### config.mk
export PLATFORM = ihp-sg13g2
export DESIGN_NAME = usb_read_arbiter
export DESIGN_NICKNAME = d
export VERILOG_FILES = /design/src/rtl/usb_read_arbiter.sv
export SDC_FILE = /design/constraint.sdc
export NUM_CORES = 1
export LEC_CHECK = 0
export BUFFER_PORTS_ARGS = -buffer_cell sg13g2_buf_1
export CORE_AREA = 18 18 81 84
export CTS_CLUSTER_SIZE = 4
export DETAILED_ROUTE_END_ITERATION = 12
export DIE_AREA = 0 0 99 102
export GPL_TIMING_DRIVEN = 0
export PLACE_DENSITY = 0.85
export SLEW_MARGIN = 40
export SYNTH_ARGS = -nofsm -noshare
export SYNTH_HDL_FRONTEND = slang
export SYNTH_SLANG_ARGS = --single-unit
### constraint.sdc
create_clock -name clk_usb -period 1.23 [get_ports clk_usb]
set_input_delay 0.3075 -clock clk_usb [delete_from_list [all_inputs] [get_ports clk_usb]]
set_output_delay 0.3075 -clock clk_usb [all_outputs]
set_load 0.02 [all_outputs]
### src/rtl/usb_read_arbiter.sv
// Round-robin read-lock arbiter that hands the USB read port to one requester at a time.
// Optional grant watchdog is compiled in with `define USB_ARB_TIMEOUT_EN.
module usb_read_arbiter #(
    parameter int pREQUESTERS = 4,
    parameter int pDATA_WIDTH = 8,
    parameter int pTIMEOUT    = 1024
) (
    input  logic                                   clk_usb,
    input  logic                                   reset,
    input  logic [pREQUESTERS-1:0]                 req,
    input  logic                                   rd_strobe,
    input  logic [pREQUESTERS*pDATA_WIDTH-1:0]     data_in,
    input  logic                                   clear_timeout,
    output logic [pREQUESTERS-1:0]                 grant,
    output logic [$clog2(pREQUESTERS > 1 ? pREQUESTERS : 2)-1:0] owner,
    output logic                                   busy,
    output logic [pREQUESTERS-1:0]                 rd_strobe_out,
    output logic [pDATA_WIDTH-1:0]                 data_out,
    output logic                                   timeout_flag
);

    localparam int N  = pREQUESTERS;
    localparam int OW = $clog2(pREQUESTERS > 1 ? pREQUESTERS : 2);

    typedef enum logic [1:0] {
        S_IDLE  = 2'd0,
        S_GRANT = 2'd1,
        S_TURN  = 2'd2
    } state_t;

    state_t          state_q;
    logic [N-1:0]    grant_q;
    logic [OW-1:0]   owner_q;
    logic [OW-1:0]   last_owner_q;

    logic [N-1:0]    elig;
    logic            found;
    logic [OW-1:0]   pick;
    logic [N-1:0]    pick_oh;

`ifdef USB_ARB_TIMEOUT_EN
    localparam int TW = $clog2(pTIMEOUT + 1);

    logic [TW-1:0]   tmr_q;
    logic [N-1:0]    revoke_q;
    logic            timeout_flag_q;

    // A revoked requester stays out until it has dropped req for an edge.
    assign elig         = req & ~revoke_q;
    assign timeout_flag = timeout_flag_q;
`else
    logic            unused_cfg;

    assign elig         = req;
    assign timeout_flag = 1'b0;
    assign unused_cfg   = clear_timeout ^ (pTIMEOUT == 0);
`endif

    // First eligible requester after the last owner, wrapping.
    always_comb begin
        found   = 1'b0;
        pick    = '0;
        pick_oh = '0;
        for (int k = 1; k <= N; k++) begin
            if (!found && elig[(int'(last_owner_q) + k) % N]) begin
                found                                 = 1'b1;
                pick                                  = OW'((int'(last_owner_q) + k) % N);
                pick_oh[(int'(last_owner_q) + k) % N] = 1'b1;
            end
        end
    end

    always_ff @(posedge clk_usb or posedge reset) begin
        if (reset) begin
            state_q        <= S_IDLE;
            grant_q        <= '0;
            owner_q        <= '0;
            last_owner_q   <= OW'(N - 1);
`ifdef USB_ARB_TIMEOUT_EN
            tmr_q          <= '0;
            revoke_q       <= '0;
            timeout_flag_q <= 1'b0;
`endif
        end else begin
`ifdef USB_ARB_TIMEOUT_EN
            revoke_q <= revoke_q & req;
            if (clear_timeout) begin
                timeout_flag_q <= 1'b0;
            end
`endif
            case (state_q)
                S_IDLE: begin
                    if (found) begin
                        grant_q <= pick_oh;
                        owner_q <= pick;
                        state_q <= S_GRANT;
`ifdef USB_ARB_TIMEOUT_EN
                        tmr_q   <= '0;
`endif
                    end
                end
                S_GRANT: begin
                    if (!req[owner_q]) begin
                        grant_q      <= '0;
                        last_owner_q <= owner_q;
                        state_q      <= S_TURN;
`ifdef USB_ARB_TIMEOUT_EN
                    end else if (tmr_q == TW'(pTIMEOUT - 1)) begin
                        // Set wins over a coincident clear_timeout.
                        grant_q        <= '0;
                        last_owner_q   <= owner_q;
                        state_q        <= S_TURN;
                        revoke_q       <= (revoke_q & req) | grant_q;
                        timeout_flag_q <= 1'b1;
                    end else begin
                        tmr_q <= tmr_q + 1'b1;
`endif
                    end
                end
                S_TURN: begin
                    state_q <= S_IDLE;
                end
                default: begin
                    state_q <= S_IDLE;
                    grant_q <= '0;
                end
            endcase
        end
    end

    assign grant         = grant_q;
    assign owner         = owner_q;
    assign busy          = |grant_q;
    assign rd_strobe_out = grant_q & {N{rd_strobe}};
    assign data_out      = busy ? data_in[int'(owner_q)*pDATA_WIDTH +: pDATA_WIDTH] : '0;

endmodule

==> results.txt, run 1 <==
hold path startpoint -> grant[2]
RR Endpoint -> last_owner_q[0]
Final min period -> 1.22 ns
DRT antenna net count -> 0
Die Span X -> 99 um
RD Place Congestion -> 0.490
floorplan core area -> 4010 um2
Main synth FF type -> dfrbpq_1
Final #Nets -> 219
global-route wire length before repair -> 7.15 mm
worst slew pin tran -> 0.250 ns
slew margin rel. -> 90.0%
Max Cap Viol -> 0
die span in y -> 102 um
Yosys warning total -> 1
CTS tree -> done
Via density -> 5.94
vias in the first global route -> 991
hold slack final -> 0.345 ns
VDD IR max -> 0.00642 V
Hold Violations, Final -> 0
Multi-input gate area -> 1030 um2
Post-route DRC -> 0
die area -> 10100 um2
Initial Utilization -> 41.6%
kind of critical path -> reg -> out
max-fanout violation count -> 0
r2r setup slk -> 0.12 ns
Mapped Area -> 1670 um2
CP endpoint kind -> output pin
required time worst endpoint -> 0.92 ns
synth top area cells -> dfrbpq_1, mux4_1, nor2b_1
Critical Path AT -> 0.91 ns
fill cell count -> 205
largest net degree at the start of global routing -> 9
hold path depth -> 2
RSZ-0062 raised after global routing -> true
Area Overhead vs Synth -> 38.4%
Clock Latency Late Sink -> 0.17 ns
#FFs+latches synth -> 10
remaining global-route overflow -> 0
Startpoint Class -> flop
# setup viols final -> 0
Peak Freq -> 821 MHz
CTS Sinks -> 10
CTS Buf Count -> 3
Worst R2R Path Depth -> 5
register area -> 497 um2
I/O pin count -> 60
routed wl Metal4 -> 188 um
Net Count, Synth -> 146
power density cells -> 1130 nW/um2
hpwl dp -> 4.06 mm
PortBufs -> 56
Pleak -> 0.126 uW
most common cell in the synthesized netlist -> inv_1
post-synthesis sequential area ratio -> 29.4%
First DRT Iteration DRCs -> 143
antenna violations before repair -> 0
Root Driver -> buf_2
hold endpoint -> grant[2]
Post-Place Worst Slack -> -0.233 ns
H-tree depth -> 1
wire length on Metal2 -> 3.26 mm
Syn Inst Count -> 106
list of most frequent post-synthesis cells -> inv_1, dfrbpq_1, nor2b_1, o21ai_1, mux4_1
Hold WC Path Type -> reg -> reg
top layer in use -> Metal4
status -> finished clean
crit share post-route -> 99.0%
post-synthesis cell type count -> 29
Routed Metal3 length -> 1.47 mm
post-synth top area share -> 29.4%
diodes inserted -> 0
clk buf depth -> 2
Worst R2R Start -> owner[0]
Syn Area/Cell -> 15.7 um2
area leader, netlist -> dfrbpq_1
Slew Limit Fails -> 0
Final WS setup -> 0.0122 ns
detailed-route via count -> 1052
GRT Total Usage -> 6.60%
DR WL/cell -> 27.8 um
WL final -> 4.92 mm
share of layout cells above drive strength 1 -> 18.1%
Reg clk slew, reported paths -> 0.06 ns
clk_skew -> 0.00156 ns
crit path max fanout -> 8
DRT Pass-1 Iters -> 4
std cell rows -> 17
tap cells -> 0
worst max-delay path by stage:
stage                   from           to  cells after the start
finish              grant[0]         busy                      4
detailed placement  owner[0]  data_out[6]                      5
global placement    owner[0]  data_out[3]                      4
CTS                 grant[0]         busy                      4
global route        grant[0]  data_out[6]                      4
floorplan           owner[0]  data_out[0]                      3
routing by layer:
layer / track usage (%) / vias up
Metal3: 6.91 / 39
Metal5: 0 / -
Metal2: 21.0 / 480
Metal4: 0 / 0
Metal1: - / 533
area by class of cell:
class | count | share of cell area (%)
inverters | 12 | 2.83
clock buffers | 3 | 1.18
flip-flops and latches | 10 | 21.5
multi-input cells | 76 | 44.7
plain buffers | 5 | 2.52
tie cells | 1 | 0.314
repair buffers | 70 | 27.0
power breakdown:
| group | internal (uW) | switching (uW) |
|---|---|---|
| clock network | 48.7 | 73.1 |
| logic | 928 | 804 |
| registers | 643 | 101 |
cell families after synthesis:
kind of cell / after synthesis / synth area share (%)
flip-flops: 10 / 29.4
multiplexers: 12 / 22.7
buffers and inverters: 19 / 8.81
AND/OR/NAND/NOR: 46 / 27.6
other: 1 / 0.435
AO/OA/AOI/OAI: 18 / 11.0
sequential cells by signal, summed over array words and instances, names as in the netlist:
name          count
grant             4
last_owner_q      2
owner             2
state_q           2
timing repair:
item,4_1_cts,5_1_grt
pin swaps,1,1
setup buffers,2,4
resized for setup,18,8
hold buffers,0,0
setup endpoints to repair,9,8
critical path, cell delays in order, from the launching register on:
cell and delay, ns:
dfrbpq_2 0.21, nor4_2 0.21, buf_4 0.18, inv_1 0.04, buf_2 0.10
layout by cell type, fill, tap and decap left out, drive strengths merged, types with 4 or more instances in the layout:
cell and n:
mux2 4, buf 78, inv 12, mux4 8, and2 6, nor2 7
nor2b 10, o21ai 10, or2 4, dfrbpq 10
through the flow:
stage	utilization (%)	cells	TNS [ns]	instance area (um2)	power, uW
after floorplan	-	106	0	1670	1770
final	57.6	177	0	2310	2600
after global placement	51.7	162	0	2070	2070
after CTS	55.7	174	0	2230	2430
after global routing	57.6	177	-0.355	2310	2730
after detailed placement	53.2	170	-1.57	2130	2180
No activity file was read; power rests on OpenSTA's default activity.
==> run 2: changes to the inputs <==
Settings changed: CELL_PAD_IN_SITES_DETAIL_PLACEMENT set to 1, CELL_PAD_IN_SITES_GLOBAL_PLACEMENT set to 2, CORE_AREA 18 18 81 84 to not set, CORE_UTILIZATION set to 27, DIE_AREA 0 0 99 102 to not set, PLACE_DENSITY 0.85 to 0.9, SLEW_MARGIN 40 to 0.
==> run 2 against run 1 <==
Net effect:
- combinational power is 6% lower
- total power is 2.4% lower
- largest power group unchanged
- die area is 28% higher
- sequential share of layout area is 0.23 points higher
- utilization is 19 points lower
- routed wire length is 4.4% higher
- count of clock-buffer cells in the layout stayed put
- design area is 0.71% lower
- critical path depth stayed put
- sequential power hardly changed
==> results.txt, run 2 (same netlist as run 1, synthesis figures left out) <==
status -> finished clean
r2r setup slk -> 0.19 ns (+0.07 ns)
part of the power in registers -> 29.2% (+0.6 points)
Setup TNS Final -> 0 ns (unchanged)
WL final -> 5.13 mm (+4.4%)
CTS tree -> done
Reg clk slew, reported paths -> 0.04 ns (-0.02 ns)
hpwl dp -> 4.41 mm (+8.7%)
crit path max fanout -> 7 (-1)
DRT antenna net count -> 0 (unchanged)
clk_skew -> 0.00327 ns (+0.00171 ns)
CP Launch Point -> owner[0]
Max Cap Viol -> 0 (unchanged)
Post-Place Worst Slack -> -0.220 ns (+0.0134 ns)
power density cells -> 1110 nW/um2 (-1.7%)
commonest non-fill, non-tap cell in the layout -> buf_1
slew margin rel. -> 90.4% (+0.34 points)
DR WL/cell -> 28.7 um (+3.2%)
share of layout cells above drive strength 1 -> 17.3% (-0.76 points)
Startpoint Class -> flop
First DRT Iteration DRCs -> 75 (-48%)
Initial Utilization -> 28.2% (-13 points)
Critical Path AT -> 0.91 ns (about the same)
detailed-route via count -> 1001 (-4.8%)
CTS Buf Count -> 3 (unchanged)
antenna violations before repair -> 0 (unchanged)
diodes inserted -> 0 (unchanged)
Combinational Power Share -> 64.3% (-2.4 points)
clk buf depth -> 2 (unchanged)
critical-path cell list -> buf_8 -> mux4_1 -> nor2b_1 -> buf_2
Hold WC Path Type -> reg -> reg
kind of critical path -> reg -> out
RSZ-0062 raised after global routing -> true
RD Place Congestion -> 0.487 (-0.65%)
CTS Sinks -> 10 (unchanged)
# setup viols final -> 0 (unchanged)
tap cells -> 0 (unchanged)
Worst R2R Path Depth -> 5 (unchanged)
PortBufs -> 56 (unchanged)
Via density -> 5.59 (-5.9%)
largest net degree at the start of global routing -> 9 (unchanged)
Pint -> 1580 uW (-2.4%)
die span in y -> 114 um (+11%)
global-route wire length before repair -> 7.80 mm (+9.1%)
Slew Limit Fails -> 0 (unchanged)
Hold Violations, Final -> 0 (unchanged)
VDD IR max -> 0.0103 V (+60%)
Peak Freq -> 822 MHz (about the same)
die area -> 12900 um2 (+28%)
crit share post-route -> 98.9% (about the same)
crit-path max cell delay -> 0.23 ns (+0.02 ns)
I/O pin count -> 60 (unchanged)
worst setup path endpoint -> data_out[6]
vias in the first global route -> 1071 (+8.1%)
Pleak -> 0.221 uW (+76%)
Area Overhead vs Synth -> 37.4%
P_sw -> 955 uW (-2.3%)
switching share of power -> 37.6% (about the same)
most frequent cells in the layout -> buf_1, buf_2, inv_1
Post-route DRC -> 0 (unchanged)
CP endpoint kind -> output pin
flip-flop count of the largest register after layout -> 4 (unchanged)
Final WS setup -> 0.0134 ns (+0.00121 ns)
Root Driver -> buf_4
Final min period -> 1.22 ns (-0.00121 ns)
std cell rows -> 20 (+3)
Final #Nets -> 221 (+0.91%)
max-fanout violation count -> 0 (unchanged)
Worst R2R Start -> owner[0]
Clock power frac -> 6.5% (+1.8 points)
remaining global-route overflow -> 0 (unchanged)
slowest CP cell -> mux4_1
GRT Total Usage -> 5.71% (-0.89 points)
H-tree depth -> 1 (unchanged)
worst slew pin tran -> 0.241 ns (-0.00841 ns)
Die Span X -> 114 um (+15%)
required time worst endpoint -> 0.92 ns (about the same)
RR Endpoint -> last_owner_q[0]
floorplan core area -> 5910 um2 (+48%)
Clock Latency Late Sink -> 0.17 ns (about the same)
DRT Pass-1 Iters -> 4 (unchanged)
-- run 2: changes by cell type in the layout (fill, tap and decap cells not counted), moves of 2 or more --
cell     delta
buf_1       +2
buf_4       +2
nor2b_1     +2
nor2b_2     -2
-- run 2: worst max-delay path, delay by kind of cell, from the launching register on --
family	cells	cell delay, ns
mux	1	0.23
flops	1	0.22
buf+inv	2	0.21
simple gates	1	0.08
-- run 2: stage by stage --
step	total power (uW)	area [um2]	std cells	utilization [%]	hold slack [ns]
detailed placement	2210	2130	170	36.0	0.326
finish	2540	2290	179	38.7	0.321
CTS	2500	2250	175	38.0	0.340
floorplan	1770	1670	106	-	0.318
global placement	2100	2070	162	35.1	0.323
global route	2700	2290	179	38.7	0.339
-- run 2: power by group through the flow --
stage | combinational, uW | sequential (uW) | clock, uW
2_1_floorplan | 1020 | 747 | 0
3_3_place_gp | 1390 | 717 | 0
3_5_place_dp | 1480 | 726 | 0
4_1_cts | 1600 | 728 | 167
5_1_grt | 1750 | 761 | 183
6_report | 1630 | 741 | 165
-- run 2: how the worst min path moves through the flow --
stage,start,endpoint,slack (ns),cells past startpoint
3_5_place_dp,grant[2],grant[2],0.33,2
5_1_grt,grant[2],grant[2],0.34,2
3_3_place_gp,grant[2],grant[2],0.32,2
2_1_floorplan,state_q[1],state_q[0],0.32,1
4_1_cts,grant[2],grant[2],0.34,2
6_report,grant[2],grant[2],0.32,2
-- run 2: cell type report --
class / instances / area [um2]
Buffer: 5 / 58.1
Clock buffer: 3 / 43.5
Fill cell: 446 / 3620
Inverter: 12 / 65.3
Multi-Input combinational cell: 76 / 1020
Sequential cell: 10 / 499
Tie cell: 1 / 7.26
Timing Repair Buffer: 72 / 595
-- run 2: repair_timing --
item | 4_1_cts | 5_1_grt
resized for setup | 16 | 6
setup buffers | 3 | 5
pin swaps | 0 | 1
setup endpoints to repair | 9 | 9
hold buffers | 0 | 0
-- run 2: metal layers --
metal | track usage [%] | wire, um | vias up
Metal5 | 0 | 0 | -
Metal4 | 0 | 55 | 0
Metal3 | 7.28 | 1800 | 10
Metal2 | 16.7 | 3270 | 450
Metal1 | - | - | 541
==> run 3: changes to the inputs <==
Settings changed: BUFFER_PORTS_ARGS -buffer_cell sg13g2_buf_1 to -buffer_cell sg13g2_buf_2.
==> run 3 against run 2 <==
Net effect:
- total power is 0.70% lower
- clock skew hardly changed
- non-clock buffer count is 5 lower
- setup slack better by 0.020 ns
- utilization is 0.71 points higher
- sequential power is 0.7% lower
- count of clock-buffer cells in the layout stayed put
- routed wire length is 3.9% lower
- worst hold slack better by 0.0091 ns
- largest cell class unchanged
==> results.txt, run 3 (same netlist as run 1, synthesis figures left out) <==
status -> finished clean
Pleak -> 0.221 uW (about the same)
Slew Limit Fails -> 0 (unchanged)
detailed-route via count -> 1019 (+1.8%)
Peak Freq -> 836 MHz (+1.7%)
most frequent cells in the layout -> buf_2, inv_1, o21ai_1
vias in the first global route -> 1062 (-0.84%)
First DRT Iteration DRCs -> 74 (-1.3%)
Post-Place Worst Slack -> -0.212 ns (+0.00739 ns)
share of layout cells above drive strength 1 -> 44.8% (+28 points)
clk_skew -> 0.00371 ns (+0.000444 ns)
I/O pin count -> 60 (unchanged)
largest net degree at the start of global routing -> 9 (unchanged)
Hold Violations, Final -> 0 (unchanged)
remaining global-route overflow -> 0 (unchanged)
placed insts -> 170 (unchanged)
RSZ-0062 raised after global routing -> false
Final #Nets -> 216 (-2.3%)
crit path max fanout -> 8 (+1)
antenna violations before repair -> 0 (unchanged)
required time worst endpoint -> 0.92 ns (about the same)
worst slew pin tran -> 0.239 ns (-0.00188 ns)
VDD IR max -> 0.0103 V (about the same)
std cell rows -> 20 (unchanged)
commonest non-fill, non-tap cell in the layout -> buf_2
Worst R2R Start -> state_q[1]
# setup viols final -> 0 (unchanged)
Hold WC Path Type -> reg -> reg
flip-flop count of the largest register after layout -> 4 (unchanged)
kind of critical path -> reg -> out
power density cells -> 1080 nW/um2 (-2.5%)
RD Place Congestion -> 0.487 (about the same)
Final WS setup -> 0.0335 ns (+0.0201 ns)
Area Overhead vs Synth -> 39.9%
CTS tree -> done
floorplan core area -> 5910 um2 (unchanged)
fin cells -> 174 (-2.8%)
Worst R2R Path Depth -> 3 (-2)
CP endpoint kind -> output pin
Via density -> 5.86 (+4.7%)
CTS hold repair buffers -> 0 (unchanged)
fill cell count -> 445 (-0.22%)
global-route wire length before repair -> 7.52 mm (-3.6%)
Final min period -> 1.20 ns (-0.0201 ns)
tap cells -> 0 (unchanged)
H-tree depth -> 1 (unchanged)
worst setup path endpoint -> data_out[3]
Clock Latency Late Sink -> 0.17 ns (about the same)
DR WL/cell -> 28.4 um (-1.1%)
r2r setup slk -> 0.19 ns (about the same)
clk buf depth -> 2 (unchanged)
Reg clk slew, reported paths -> 0.04 ns (about the same)
Max Cap Viol -> 0 (unchanged)
DRT Pass-1 Iters -> 4 (unchanged)
Setup TNS Final -> 0 ns (unchanged)
diodes inserted -> 0 (unchanged)
slew margin rel. -> 90.5% (about the same)
GRT Total Usage -> 5.32% (-0.38 points)
crit share post-route -> 97.3% (-1.6 points)
die span in y -> 114 um (unchanged)
Critical Path AT -> 0.89 ns (-0.02 ns)
DRT antenna net count -> 0 (unchanged)
Die Span X -> 114 um (unchanged)
RR Endpoint -> owner[0]
Root Driver -> buf_4
max-fanout violation count -> 0 (unchanged)
PortBufs -> 56 (unchanged)
Initial Utilization -> 28.2% (unchanged)
CP Launch Point -> owner[0]
WL final -> 4.94 mm (-3.9%)
hpwl dp -> 4.27 mm (-3.2%)
die area -> 12900 um2 (unchanged)
Post-route DRC -> 0 (unchanged)
Startpoint Class -> flop
CTS Sinks -> 10 (unchanged)
CTS Buf Count -> 3 (unchanged)
[run 3: through the flow]
stage                     area (um2)  total power (uW)  hold slack (ns)  util, %
final                           2330              2520            0.330     39.4
after global routing            2330              2680            0.351     39.4
after CTS                       2320              2510            0.351     39.2
after detailed placement        2230              2270            0.337     37.8
after global placement          2180              2190            0.326     36.8
after floorplan                 1670              1770            0.318        -
[run 3: per-layer routing]
metal / vias to the layer above / global-route usage [%] / wire, um
Metal5: - / 0 / 0
Metal4: 0 / 0 / 60
Metal3: 17 / 7.02 / 1800
Metal2: 473 / 15.3 / 3070
Metal1: 529 / - / -
[run 3: cell type report]
cell class,instances,area (um2),share of cell area [%]
Multi-Input combinational cell,76,1030,44.0
Timing Repair Buffer,67,635,27.2
Sequential cell,10,497,21.3
Inverter,12,65.3,2.80
Buffer,5,58.1,2.49
Clock buffer,3,43.5,1.87
Tie cell,1,7.26,0.311
[run 3: how the worst min path moves through the flow]
stage                           from         end  slack [ns]  cells past startpoint
after global routing        grant[3]    grant[3]        0.35                      1
after floorplan           state_q[1]  state_q[0]        0.32                      1
after CTS                   grant[2]    grant[2]        0.35                      2
after global placement      grant[2]    grant[2]        0.33                      2
final                       grant[2]    grant[2]        0.33                      2
after detailed placement    grant[2]    grant[2]        0.34                      2
[run 3: worst max-delay path, cell delays in order (launching register included)]
cell and delay (ns):
dfrbpq_2 0.20, buf_8 0.10, mux4_1 0.23, nor2b_2 0.09, buf_2 0.10
[run 3: power breakdown]
part / internal, uW / switching [uW] / total (uW)
Clock: 89.5 / 73.7 / 163
Combinational: 856 / 764 / 1620
Sequential: 646 / 89.8 / 736
Total: 1590 / 928 / 2520
[run 3: repair_timing]
action | in CTS | in global routing
setup buffers | 2 | 1
gates resized for setup | 10 | 4
cloned | 0 | 0
setup endpoints to repair | 9 | 9
pin swaps | 0 | 1
